<file path="src/rtl/ej32_store_seq_if.sv">
// Request/bus bundle for the eJ32 byte-serial store sequencer.
// The sequencer takes the slave view; the control FSM and memory arbiter side take the master view.
interface ej32_store_seq_if #(
  parameter int DSZ = 32,
  parameter int ASZ = 17
);
  logic           st_req;
  logic           st_rdy;
  logic [1:0]     st_wsz;
  logic [ASZ-1:0] st_a;
  logic [DSZ-1:0] st_d;
  logic           st_done;
  logic           st_err;
  logic           mem_we;
  logic [ASZ-1:0] mem_a;
  logic [7:0]     mem_d;
  logic           mem_gnt;

  modport slave (
    input  st_req, st_wsz, st_a, st_d, mem_gnt,
    output st_rdy, st_done, st_err, mem_we, mem_a, mem_d
  );

  modport master (
    output st_req, st_wsz, st_a, st_d, mem_gnt,
    input  st_rdy, st_done, st_err, mem_we, mem_a, mem_d
  );
endinterface

</file>
<file path="src/rtl/ej32_store_seq.sv">
// Byte-serial store sequencer: emits a 1/2/4-byte TOS value to the 8-bit memory bus,
// most significant byte first, at consecutive (wrapping) byte addresses.
module ej32_store_seq #(
  parameter int DSZ = 32,
  parameter int ASZ = 17
) (
  input  logic              clk,
  input  logic              rst,
  ej32_store_seq_if.slave   io_st
);

  typedef enum logic {IDLE, WR} state_t;

  state_t         r_state;
  logic [DSZ-1:0] r_sreg;
  logic [ASZ-1:0] r_addr;
  logic [2:0]     r_cnt;
  logic           r_done;
  logic           r_err;

  state_t         w_next;
  logic [DSZ-1:0] w_sreg;
  logic [ASZ-1:0] w_addr;
  logic [2:0]     w_cnt;
  logic           w_done;
  logic           w_err;

  always_ff @(posedge clk or posedge rst) begin
    if (rst) begin
      r_state <= IDLE;
      r_sreg  <= '0;
      r_addr  <= '0;
      r_cnt   <= '0;
      r_done  <= 1'b0;
      r_err   <= 1'b0;
    end else begin
      r_state <= w_next;
      r_sreg  <= w_sreg;
      r_addr  <= w_addr;
      r_cnt   <= w_cnt;
      r_done  <= w_done;
      r_err   <= w_err;
    end
  end

  // The value is left-aligned on accept so every byte is taken from the top of the shift register.
  always_comb begin
    w_next = r_state;
    w_sreg = r_sreg;
    w_addr = r_addr;
    w_cnt  = r_cnt;
    w_done = 1'b0;
    w_err  = 1'b0;
    case (r_state)
      IDLE: begin
        if (io_st.st_req) begin
          case (io_st.st_wsz)
            2'd0: begin
              w_sreg = io_st.st_d << (DSZ - 8);
              w_cnt  = 3'd1;
              w_addr = io_st.st_a;
              w_next = WR;
            end
            2'd1: begin
              w_sreg = io_st.st_d << (DSZ - 16);
              w_cnt  = 3'd2;
              w_addr = io_st.st_a;
              w_next = WR;
            end
            2'd2: begin
              w_sreg = io_st.st_d << (DSZ - 32);
              w_cnt  = 3'd4;
              w_addr = io_st.st_a;
              w_next = WR;
            end
            default: w_err = 1'b1;
          endcase
        end
      end
      WR: begin
        if (io_st.mem_gnt) begin
          w_sreg = r_sreg << 8;
          w_addr = r_addr + 1'b1;
          w_cnt  = r_cnt - 3'd1;
          if (r_cnt == 3'd1) begin
            w_next = IDLE;
            w_done = 1'b1;
          end
        end
      end
      default: w_next = IDLE;
    endcase
  end

  assign io_st.st_rdy  = (r_state == IDLE);
  assign io_st.mem_we  = (r_state == WR);
  assign io_st.mem_a   = r_addr;
  assign io_st.mem_d   = r_sreg[DSZ-1 -: 8];
  assign io_st.st_done = r_done;
  assign io_st.st_err  = r_err;

endmodule

</file>
<file path="src/flat_wrapper.sv">
// flat-port wrapper written by rule: the top's interface ports become plain ports
module ej32_store_seq_flat 
#(
  parameter int DSZ = 32,
  parameter int ASZ = 17
)
  (clk, rst, io_st_st_req, io_st_st_wsz, io_st_st_a, io_st_st_d, io_st_mem_gnt, io_st_st_rdy, io_st_st_done, io_st_st_err, io_st_mem_we, io_st_mem_a, io_st_mem_d);
  ej32_store_seq_if #(.DSZ(DSZ), .ASZ(ASZ)) io_st_i ();
  input  logic clk;
  input  logic rst;
  input wire logic [$bits(io_st_i.st_req)-1:0] io_st_st_req;
  input wire logic [$bits(io_st_i.st_wsz)-1:0] io_st_st_wsz;
  input wire logic [$bits(io_st_i.st_a)-1:0] io_st_st_a;
  input wire logic [$bits(io_st_i.st_d)-1:0] io_st_st_d;
  input wire logic [$bits(io_st_i.mem_gnt)-1:0] io_st_mem_gnt;
  output wire logic [$bits(io_st_i.st_rdy)-1:0] io_st_st_rdy;
  output wire logic [$bits(io_st_i.st_done)-1:0] io_st_st_done;
  output wire logic [$bits(io_st_i.st_err)-1:0] io_st_st_err;
  output wire logic [$bits(io_st_i.mem_we)-1:0] io_st_mem_we;
  output wire logic [$bits(io_st_i.mem_a)-1:0] io_st_mem_a;
  output wire logic [$bits(io_st_i.mem_d)-1:0] io_st_mem_d;
  assign io_st_i.st_req = io_st_st_req;
  assign io_st_i.st_wsz = io_st_st_wsz;
  assign io_st_i.st_a = io_st_st_a;
  assign io_st_i.st_d = io_st_st_d;
  assign io_st_i.mem_gnt = io_st_mem_gnt;
  assign io_st_st_rdy = io_st_i.st_rdy;
  assign io_st_st_done = io_st_i.st_done;
  assign io_st_st_err = io_st_i.st_err;
  assign io_st_mem_we = io_st_i.mem_we;
  assign io_st_mem_a = io_st_i.mem_a;
  assign io_st_mem_d = io_st_i.mem_d;
  ej32_store_seq #(.DSZ(DSZ), .ASZ(ASZ)) u_core (.clk(clk), .rst(rst), .io_st(io_st_i));
endmodule
</file>
<file path="config.mk">
export PLATFORM = asap7
export DESIGN_NAME = ej32_store_seq_flat
export DESIGN_NICKNAME = d
export VERILOG_FILES = /design/src/rtl/ej32_store_seq_if.sv /design/src/rtl/ej32_store_seq.sv /design/src/flat_wrapper.sv
export SDC_FILE = /design/constraint.sdc
export NUM_CORES = 1
export LEC_CHECK = 0
export ABC_CLOCK_PERIOD_IN_PS = 363
export BUFFER_PORTS_ARGS = -buffer_cell BUFx2_ASAP7_75t_R
export CAP_MARGIN = 25
export CORE_ASPECT_RATIO = 1.2
export CORE_MARGIN = 2
export CORE_UTILIZATION = 56
export CORNER = TC
export CTS_CLUSTER_DIAMETER = 10
export DETAILED_ROUTE_END_ITERATION = 8
export PLACE_DENSITY = 0.85
export SLEW_MARGIN = 15
export SYNTH_ARGS = -nofsm -noshare
export SYNTH_HDL_FRONTEND = slang
export SYNTH_SLANG_ARGS = --single-unit
</file>
<file path="constraint.sdc">
# times in ps, capacitances in fF
create_clock -name clk -period 363 [get_ports clk]
set_input_delay 0 -clock clk [delete_from_list [all_inputs] [get_ports clk]]
set_output_delay 0 -clock clk [all_outputs]
set_load 0.5 [all_outputs]
</file>
==> results of run 1 <==
## worst min-delay path: stages
cell	delay, ps
BUFx2	15
BUFx2	20
BUFx2	20
AND3x1	15
AO21x1	17
## synth_stat cells, types with 3 or more instances
library cell / n / area share, %
AND4x1: 8 / 1.6
OA21x2: 18 / 3.6
OR5x1: 3 / 0.69
OAI21x1: 3 / 0.69
AO21x1: 24 / 4.1
AO32x1: 5 / 1.2
AO222x2: 13 / 4.5
NAND2x1: 24 / 4.1
NOR2x1: 10 / 1.7
OR3x1: 14 / 2.4
BUFx2: 35 / 5.0
AO221x1: 8 / 2.3
DFFASRHQNx1: 55 / 41
OR2x2: 6 / 1.0
AOI21x1: 5 / 1.2
OA211x2: 17 / 3.9
OA222x2: 4 / 1.4
AND2x2: 9 / 1.6
OR4x1: 6 / 1.2
AOI22x1: 8 / 2.3
INVx1: 68 / 5.9
OA22x2: 3 / 0.86
AND3x1: 17 / 2.9
NOR3x1: 3 / 0.95
## where the power goes
group / switching, mW / internal, mW / total [mW]
clock: 0.0580 / 0.0361 / 0.0941
sequential: 0.0624 / 0.261 / 0.323
combinational: 0.251 / 0.284 / 0.535
total: 0.372 / 0.581 / 0.953
## flip-flops by register name (all words and copies together), names as in the netlist
register / cells
u_core.r_sreg: 32
u_core.io_st.mem_we: 1
u_core.r_cnt: 3
u_core.io_st.st_done: 1
u_core.io_st.mem_a: 17
u_core.io_st.st_err: 1
## cell type report
cell class / instances / area (µm²) / share of cell area [%]
clock inverters: 1 / 0.07290 / 0.1057
inverters: 68 / 2.989 / 4.333
multi-input cells: 218 / 23.84 / 34.56
clock buffers: 7 / 0.7436 / 1.078
tie cells: 55 / 2.406 / 3.488
repair buffers: 208 / 15.92 / 23.08
flip-flops and latches: 55 / 20.85 / 30.23
well taps: 74 / 2.158 / 3.128
## layer usage
metal  vias up  global-route usage [%]
M4          64                   2.576
M5           0                   2.761
M7           -                       0
M3         393                   19.03
M2        2496                   17.41
M1        1742                       -
M6           0                       0
## final timing paths
check / slack (ps) / from / to
worst max-delay path: 62 / u_core.io_st.mem_we$_DFF_PP0_ / u_core.r_sreg[2]$_DFFE_PP0P_
worst max register to register: 62 / u_core.io_st.mem_we$_DFF_PP0_ / u_core.r_sreg[2]$_DFFE_PP0P_
min in group asynchronous: 17 / rst / u_core.io_st.mem_a[5]$_DFFE_PP0P_
worst min register to register: 55 / u_core.r_sreg[30]$_DFFE_PP0P_ / u_core.r_sreg[30]$_DFFE_PP0P_
worst min-delay path: 3 / io_st_st_d[7] / u_core.r_sreg[7]$_DFFE_PP0P_
max in group asynchronous: 279 / rst / u_core.r_sreg[13]$_DFFE_PP0P_
## cells by family after synthesis
| logic type | share of synthesized area, % |
|---|---|
| compound gates | 27.56 |
| flops | 41.19 |
| other cells | 0.08641 |
| buf+inv | 11.66 |
| simple gates | 19.18 |
| xor+xnor | 0.3168 |
## layout by cell type (no fill, tap or decap), drive strengths merged
cell type	netlist	layout
BUF	38	215
INV	68	69
DFFASRHQN	55	55
TIEHI	1	55
NAND2	24	24
AO21	24	24
OA21	18	18
AND3	17	17
OA211	17	17
OR3	15	15
AO222	13	13
NOR2	10	10
AND2	9	9
AOI22	8	8
AND4	8	8
AO221	8	8
OR4	7	7
OR2	6	6
AOI21	5	5
AO32	5	5
OA222	4	4
NOR3	3	3
OAI21	3	3
OR5	3	3
OA22	3	3
AOI211	2	2
AND5	2	2
OAI22	2	2
AO22	1	1
XNOR2	1	1
## per-stage QoR
stage	cells	util, %	power [mW]	worst slack [ps]
6_report	686	80.42	0.9527	61.98
5_1_grt	686	80.42	0.9854	53.28
4_1_cts	677	79.08	0.9431	65.30
3_5_place_dp	563	69.11	0.8184	76.25
3_3_place_gp	563	69.11	0.8088	77.69
2_1_floorplan	434	-	0.7388	88.74
## what timing repair did
item | in CTS | in global routing
hold buffers | 106 | 7
gates resized for setup | 0 | 0
endpoints found under the hold margin | 101 | 31
==> results.ini, run 1 <==
[setup_path]
r2r_cells = 6
critPathArrivalTime_ps = 347
path_class = flip-flop to flip-flop
endpoint_kind = flip-flop
path_delay_family = flip-flops
path_cells = AND2x2 -> AO22x2 -> BUFx6f -> AND3x1 -> BUFx2 -> AO21x1
crit_path_max_incr_delay_ps = 77
setup.worst_path.start_class = flip-flop
path_buf_inv = 2
worstPathRequired_ps = 409
cp_slowest_cell = DFFASRHQNx1
path_depth = 6
crit_fanout = 42

[die]
die-area_um2 = 182.8
core-area_um2 = 85.77
io_pins = 84
std_cell_rows = 37
initial_core_util_pct = 59.02
die_y_um = 14.42
die_width_um = 12.68

[timing]
maxSlewHeadroom_pct = 69.15
fin_setup_tns_ps = 0
whs_ps = 3.149
worstMarginPinSlew_ps = 98.71
max_freq_mhz = 3322
drv_slew = 0
fin_crit_sh_pct = 82.93
setup_viol = 0
fin_crit_ps = 301.0
finClkSkew_ps = 6.106
rsz0062_at_grt = no
hold_viol = 0

[placed_design]
gp_congestion = 0.5607
hpwl_um = 902.9
placed_cell_area_um2 = 59.28
portBuffers = 83

[job]
cap_violations = 0

[drt]
vias = 4695
wl_mm = 1.360
drt_pass1_iterations = 4
route.detailed.drc = 0
wl_m3_um = 720
wl_m4_um = 152
wl_m2_um = 426
avgViaCountPerCell = 6.844
maxUsedRoutingLayer = M5
drt.antenna.violating_nets = 0
drt_iter0_drc = 151
wire_per_inst_um = 1.983

[synth]
synth.cell_area_um2 = 50.62
synth_cells = 380
synth.ff_latch_count = 55
syn_avg_cell_area_um2 = 0.1332
synthArstFlopShare_pct = 100.0
yosysSeqAreaShare_pct = 41.19
synth.distinct_cells = 34
yosysWarningCount = 1
synth_ff_type = DFFASRHQNx1

[power]
leakage_nw = 48.26
p_per_area_nw_per_um2 = 13810
vdd_drop_max_mv = 4.279

[cells_and_area]
final_nets = 666
final_cell_area_um2 = 68.98
diodes = 0
nFillCells = 417
drive_gt1_share_pct = 47.55
syn2layout_area_growth_pct = 36.26

[grt]
grt_overflow = 0
grt_pass1_wl_mm = 2.122
grt_pass1_vias = 4227
grt_start_max_net_pins = 56
track_usage_pct = 8.644

[cts]
htree_levels = 2
cts_tree = built
clockBufferDepth = 2
cts_buffers = 5
clk_latency_ps = 60
clock_sinks = 55
clkTransAtPathRegs_ps = 51
root_buffer = BUFx2
cts_setup_buffers = 0

[run_status]
status = complete, no violations

[worst_hold_path]
hp-class = input port to flip-flop
whs_path_depth = 5

No activity file was read; power rests on OpenSTA's default activity.
==> run 2: changes to the inputs <==
ABC_CLOCK_PERIOD_IN_PS = 270   (was 363)
CORE_UTILIZATION = 50   (was 56)
PLACE_DENSITY = 0.81   (was 0.85)
clock period = 270 ps   (was 363 ps; I/O delays follow)
==> results.ini, run 2 (synthesized netlist as in run 1, its figures left out) <==
[setup_path]
reg2reg_from = u_core.io_st.mem_we$_DFF_PP0_
critPathArrivalTime_ps = 309  ; -38 ps
path_class = flip-flop to flip-flop
cp-startpoint = u_core.io_st.mem_we$_DFF_PP0_
reg2reg_slack_ps = 5  ; -57 ps
cp_slowest_cell = DFFASRHQNx1
r2r_cells = 5  ; -1
path_delay_family = buffers and inverters
path_depth = 5  ; -1
crit_path_max_incr_delay_ps = 76  ; about the same
path_buf_inv = 2  ; unchanged
crit_fanout = 30  ; -29%
worstPathRequired_ps = 314  ; -94 ps
endpoint_kind = flip-flop
setup.worst_path.start_class = flip-flop
path_cells = BUFx4f -> AND3x1 -> BUFx6f -> AO221x1 -> OA21x2
r2r_end = u_core.r_sreg[11]$_DFFE_PP0P_
endpoint = u_core.r_sreg[11]$_DFFE_PP0P_

[placed_design]
gp_congestion = 0.5503  ; -1.9%
hpwl_um = 937.7  ; +3.9%
placed_cell_area_um2 = 61.22  ; +3.3%
portBuffers = 83  ; unchanged
place_ws_ps = -6.103  ; -82.35 ps
dp_cells = 585  ; +3.9%

[timing]
fin_crit_ps = 264.8  ; -36.21 ps
setup_viol = 0  ; unchanged
rsz0062_at_grt = no
maxSlewHeadroom_pct = 69.07  ; -0.084 points
max_freq_mhz = 3776  ; +14%
finClkSkew_ps = 4.266  ; -1.839 ps
setup_slack_ps = 5.188  ; -56.79 ps
fin_crit_sh_pct = 98.08  ; +15 points
worstMarginPinSlew_ps = 98.98  ; +0.2688 ps
drv_slew = 0  ; unchanged
hold_viol = 0  ; unchanged

[cells_and_area]
largest_register_ffs = 32  ; unchanged
layout_common_cells = BUFx2, INVx1, DFFASRHQNx1, TIEHIx1
fin_cells = 696  ; +1.5%
regMostFlops = u_core.r_sreg
final_nets = 670  ; +0.60%
diodes = 0  ; unchanged
final_cell_area_um2 = 69.52  ; +0.78%
final_common_cell = BUFx2
drive_gt1_share_pct = 48.38  ; +0.83 points
syn2layout_area_growth_pct = 37.33

[cts]
htree_levels = 2  ; unchanged
cts_buffers = 5  ; unchanged
clk_latency_ps = 60  ; about the same
cts_tree = built
clock_sinks = 55  ; unchanged
clockBufferDepth = 2  ; unchanged
clkTransAtPathRegs_ps = 30  ; -21 ps
root_buffer = BUFx4
cts_setup_buffers = 0  ; unchanged

[die]
core-area_um2 = 98.56  ; +15%
io_pins = 84  ; unchanged
std_cell_rows = 40  ; +8.1%
die_width_um = 13.19  ; +4.0%
die_y_um = 15.02  ; +4.2%
initial_core_util_pct = 51.36  ; -7.7 points
die-area_um2 = 198.1  ; +8.4%

[grt]
grt_start_max_net_pins = 35  ; -38%
grt_pass1_wl_mm = 2.137  ; +0.71%
grt_overflow = 0  ; unchanged
track_usage_pct = 7.976  ; -0.67 points
grt_pass1_vias = 4401  ; +4.1%

[power]
p_total_mw = 1.307  ; +37%
vdd_drop_max_mv = 5.950  ; +39%
p_per_area_nw_per_um2 = 18790  ; +36%
leakage_nw = 49.32  ; +2.2%

[drt]
wl_mm = 1.340  ; -1.5%
drt_pass1_iterations = 4  ; unchanged
wl_m2_um = 440  ; +3.3%
drt_iter0_drc = 180  ; +19%
avgViaCountPerCell = 6.800  ; -0.64%
wire_per_inst_um = 1.925  ; -2.9%
wl_m3_um = 696  ; -3.3%
drt.antenna.violating_nets = 0  ; unchanged
vias = 4733  ; +0.81%
route.detailed.drc = 0  ; unchanged
wl_m4_um = 130  ; -14%

[worst_hold_path]
hp-class = input port to flip-flop

[job]
cap_violations = 0  ; unchanged

[run_status]
status = complete, no violations

run 2: changes by cell type in the layout (fill, tap and decap cells not counted), moves of 2 or more:
| cell | before | now |
|---|---|---|
| BUFx4 | 0 | 5 |
| BUFx16f | 2 | 0 |
| BUFx6f | 2 | 7 |
| BUFx2 | 201 | 187 |
| BUFx3 | 8 | 18 |
run 2: layout make-up:
cell class                      count  area [µm²]
Fill cell                         498       29.04
Multi-Input combinational cell    218       23.93
Sequential cell                    55       20.85
Timing Repair Buffer              212       16.27
Inverter                           68       3.003
Tie cell                           55       2.406
Tap cell                           80       2.333
Clock buffer                        6      0.5832
Clock inverter                      2      0.1458
run 2: where the power goes:
group,switching [mW],internal (mW)
Sequential,0.0626,0.352
Clock,0.0780,0.0406
Combinational,0.361,0.412
run 2: per-layer routing:
metal / GRT usage, % / vias up / part of all wire (%)
M7: 0 / - / 0
M6: 0 / 0 / 0
M5: 3.031 / 0 / 5.4
M4: 1.804 / 63 / 9.7
M3: 17.24 / 367 / 52
M2: 16.57 / 2553 / 33
M1: - / 1750 / -
run 2: what timing repair did:
action                                 in CTS  in global routing
gates resized for setup                     1                  2
endpoints found under the hold margin      74                  2
hold buffers                              101                  2
setup endpoints to repair                  10                 18
pin swaps                                   0                  1
run 2: how the worst min path moves through the flow:
stage / startpoint / end / slack, ps / cells after the start
2_1_floorplan: io_st_st_a[12] / u_core.io_st.mem_a[12]$_DFFE_PP0P_ / 6 / 2
3_3_place_gp: io_st_st_a[12] / u_core.io_st.mem_a[12]$_DFFE_PP0P_ / 26 / 3
3_5_place_dp: io_st_st_a[12] / u_core.io_st.mem_a[12]$_DFFE_PP0P_ / 25 / 3
4_1_cts: io_st_st_d[20] / u_core.r_sreg[20]$_DFFE_PP0P_ / 0.005 / 4
5_1_grt: io_st_st_a[8] / u_core.io_st.mem_a[8]$_DFFE_PP0P_ / 0.2 / 4
6_report: io_st_st_d[2] / u_core.r_sreg[26]$_DFFE_PP0P_ / 1 / 4
run 2: stage by stage:
step | util, % | hold WS [ps] | TNS, ps
after floorplan | - | 5.691 | 0
after global placement | 62.12 | 25.65 | -10.33
after detailed placement | 62.12 | 25.24 | -30.39
after CTS | 70.34 | 0.004906 | 0
after global routing | 70.53 | 0.2165 | 0
final | 70.53 | 1.093 | 0
run 2: tightest hold or removal path, stage by stage:
cell and delay (ps):
BUFx2 15, BUFx2 18, AO32x1 23, OA22x2 24
==> run 3: changes to the inputs <==
--- a/config.mk
+++ b/config.mk
@@ -14,6 +14,8 @@
 export CORNER = TC
 export CTS_CLUSTER_DIAMETER = 10
+export CTS_CLUSTER_SIZE = 28
 export DETAILED_ROUTE_END_ITERATION = 8
 export PLACE_DENSITY = 0.81
+export SETUP_SLACK_MARGIN = 20.0
 export SLEW_MARGIN = 15
 export SYNTH_ARGS = -nofsm -noshare
==> constraint.sdc (replaced) <==
# times in ps, capacitances in fF
create_clock -name clk -period 270 [get_ports clk]
set_input_delay 13.5 -clock clk [delete_from_list [all_inputs] [get_ports clk]]
set_output_delay 13.5 -clock clk [all_outputs]
set_load 0.5 [all_outputs]
==> results.ini, run 3 (synthesized netlist as in run 1, its figures left out) <==
[timing]
worstMarginPinSlew_ps = 126.7  ; +27.76 ps
setup_viol = 0  ; unchanged
fin_crit_ps = 253.8  ; -10.98 ps
rsz0062_at_grt = yes
maxSlewHeadroom_pct = 60.39  ; -8.7 points
hold_viol = 0  ; unchanged
setup_slack_ps = 16.17  ; +10.98 ps
drv_slew = 0  ; unchanged
fin_crit_sh_pct = 94.01  ; -4.1 points
max_freq_mhz = 3940  ; +4.3%
finClkSkew_ps = 3.964  ; -0.3020 ps

[cts]
cts_buffers = 5  ; unchanged
cts_tree = built
clkTransAtPathRegs_ps = 29  ; about the same
clockBufferDepth = 2  ; unchanged
clock_sinks = 55  ; unchanged
clk_latency_ps = 59  ; about the same
htree_levels = 2  ; unchanged
root_buffer = BUFx4

[power]
vdd_drop_max_mv = 5.659  ; -4.9%
pwr-share-comb_pct = 60.1  ; +0.9 points
p_per_area_nw_per_um2 = 19530  ; +3.9%
leakage_nw = 48.67  ; -1.3%
p_switching_mw = 0.5025  ; about the same
p_seq_share_pct = 31.6  ; about the same
cellInternalPower_mw = 0.8164  ; +1.5%
switching_share_pct = 38.10  ; -0.33 points
clkPwrFrac_pct = 8.3  ; -0.8 points

[die]
core-area_um2 = 98.56  ; unchanged
die-area_um2 = 198.1  ; unchanged
die_width_um = 13.19  ; unchanged
io_pins = 84  ; unchanged
initial_core_util_pct = 51.36  ; unchanged
std_cell_rows = 40  ; unchanged
die_y_um = 15.02  ; unchanged

[drt]
avgViaCountPerCell = 6.850  ; +0.74%
wire_per_inst_um = 2.023  ; +5.1%
drt.antenna.violating_nets = 0  ; unchanged
route.detailed.drc = 0  ; unchanged
wl_m3_um = 684  ; -1.7%
vias = 4535  ; -4.2%
wl_mm = 1.339  ; about the same
wl_m4_um = 150  ; +15%
drt_iter0_drc = 156  ; -13%
wl_m2_um = 439  ; -0.23%
drt_pass1_iterations = 4  ; unchanged
maxUsedRoutingLayer = M5

[grt]
grt_overflow = 0  ; unchanged
grt_pass1_wl_mm = 2.047  ; -4.2%
grt_pass1_vias = 4065  ; -7.6%
grt_start_max_net_pins = 30  ; -14%
track_usage_pct = 7.623  ; -0.35 points

[setup_path]
critPathArrivalTime_ps = 300  ; -9 ps
setup.worst_path.start_class = flip-flop
endpoint_kind = flip-flop
worstPathRequired_ps = 316  ; +2 ps
path_class = flip-flop to flip-flop
crit_fanout = 6  ; -80%

[job]
cap_violations = 0  ; unchanged

[cells_and_area]
diodes = 0  ; unchanged
drive_gt1_share_pct = 45.36  ; -3.0 points
final_common_cell = BUFx2
nFillCells = 526  ; +5.6%
final_cell_area_um2 = 67.52  ; -2.9%
largest_register_ffs = 32  ; unchanged
regMostFlops = u_core.r_sreg
syn2layout_area_growth_pct = 33.38
post-route-util_pct = 68.51  ; -2.0 points
final_nets = 638  ; -4.8%
layout_common_cells = BUFx2, INVx1, DFFASRHQNx1, TIEHIx1, BUFx3

[placed_design]
gp_congestion = 0.5702  ; +3.6%
portBuffers = 83  ; unchanged
place_ws_ps = -0.7432  ; +5.359 ps
hpwl_um = 948.3  ; +1.1%
placed_cell_area_um2 = 61.34  ; +0.19%

[worst_hold_path]
hp-class = input port to flip-flop

[run_status]
status = complete, no violations

==> run 3: layer usage <==
metal / GRT usage [%] / vias up
M1: - / 1684
M2: 15.89 / 2425
M3: 16.17 / 371
M4: 2.196 / 55
M5: 2.748 / 0
M6: 0 / 0
M7: 0 / -
==> run 3: final cells by class <==
class | instances | area [µm²] | share of cell area (%)
Clock buffer | 6 | 0.5832 | 0.8637
Inverter | 68 | 3.003 | 4.448
Multi-Input combinational cell | 218 | 23.93 | 35.44
Sequential cell | 55 | 20.85 | 30.88
Tap cell | 80 | 2.333 | 3.455
Tie cell | 55 | 2.406 | 3.563
Timing Repair Buffer | 180 | 14.42 | 21.36
==> run 3: path summary, 6_finish.rpt <==
check | slack (ps) | cells after the start | start | to
max in group asynchronous | 171 | 5 | rst | u_core.r_sreg[18]$_DFFE_PP0P_
min reg2reg | 56 | 1 | u_core.r_sreg[29]$_DFFE_PP0P_ | u_core.r_sreg[29]$_DFFE_PP0P_
max reg2reg | 16 | 5 | u_core.io_st.mem_we$_DFF_PP0_ | u_core.r_cnt[1]$_DFFE_PP0P_
max | 16 | 5 | u_core.io_st.mem_we$_DFF_PP0_ | u_core.r_cnt[1]$_DFFE_PP0P_
min in group asynchronous | 10 | 4 | rst | u_core.io_st.mem_a[1]$_DFFE_PP0P_
min | 3 | 3 | io_st_st_d[25] | u_core.r_sreg[25]$_DFFE_PP0P_
==> run 3: critical path: stages, from the launching register on <==
cell         delay (ps)
DFFASRHQNx1          84
AND2x4               33
AOI22x1              36
BUFx6f               31
OA21x2               22
OA222x2              32
==> run 3: power by group through the flow <==
| stage | sequential [mW] | clock, mW | combinational (mW) |
|---|---|---|---|
| after floorplan | 0.427 | 0 | 0.571 |
| after global placement | 0.419 | 0 | 0.714 |
| after detailed placement | 0.423 | 0 | 0.724 |
| after CTS | 0.416 | 0.110 | 0.753 |
| after global routing | 0.422 | 0.117 | 0.827 |
| final | 0.417 | 0.109 | 0.793 |
==> run 3: metrics by stage <==
step	power, mW	TNS, ps	hold WS (ps)	instances
after global placement	1.133	0	39.25	587
after CTS	1.279	0	0.3274	649
after floorplan	0.9980	0	19.19	434
final	1.319	0	2.794	662
after global routing	1.366	0	1.003	662
after detailed placement	1.147	-0.7432	39.33	587
==> run 3: timing repair <==
| action | CTS | global route |
|---|---|---|
| endpoints found under the hold margin | 65 | 2 |
| hold buffers | 50 | 2 |
| resized for setup | 6 | 6 |
| cloned | 0 | 3 |
| setup buffers | 6 | 8 |
| endpoints found under the setup margin | 41 | 36 |
| pin swaps | 8 | 15 |
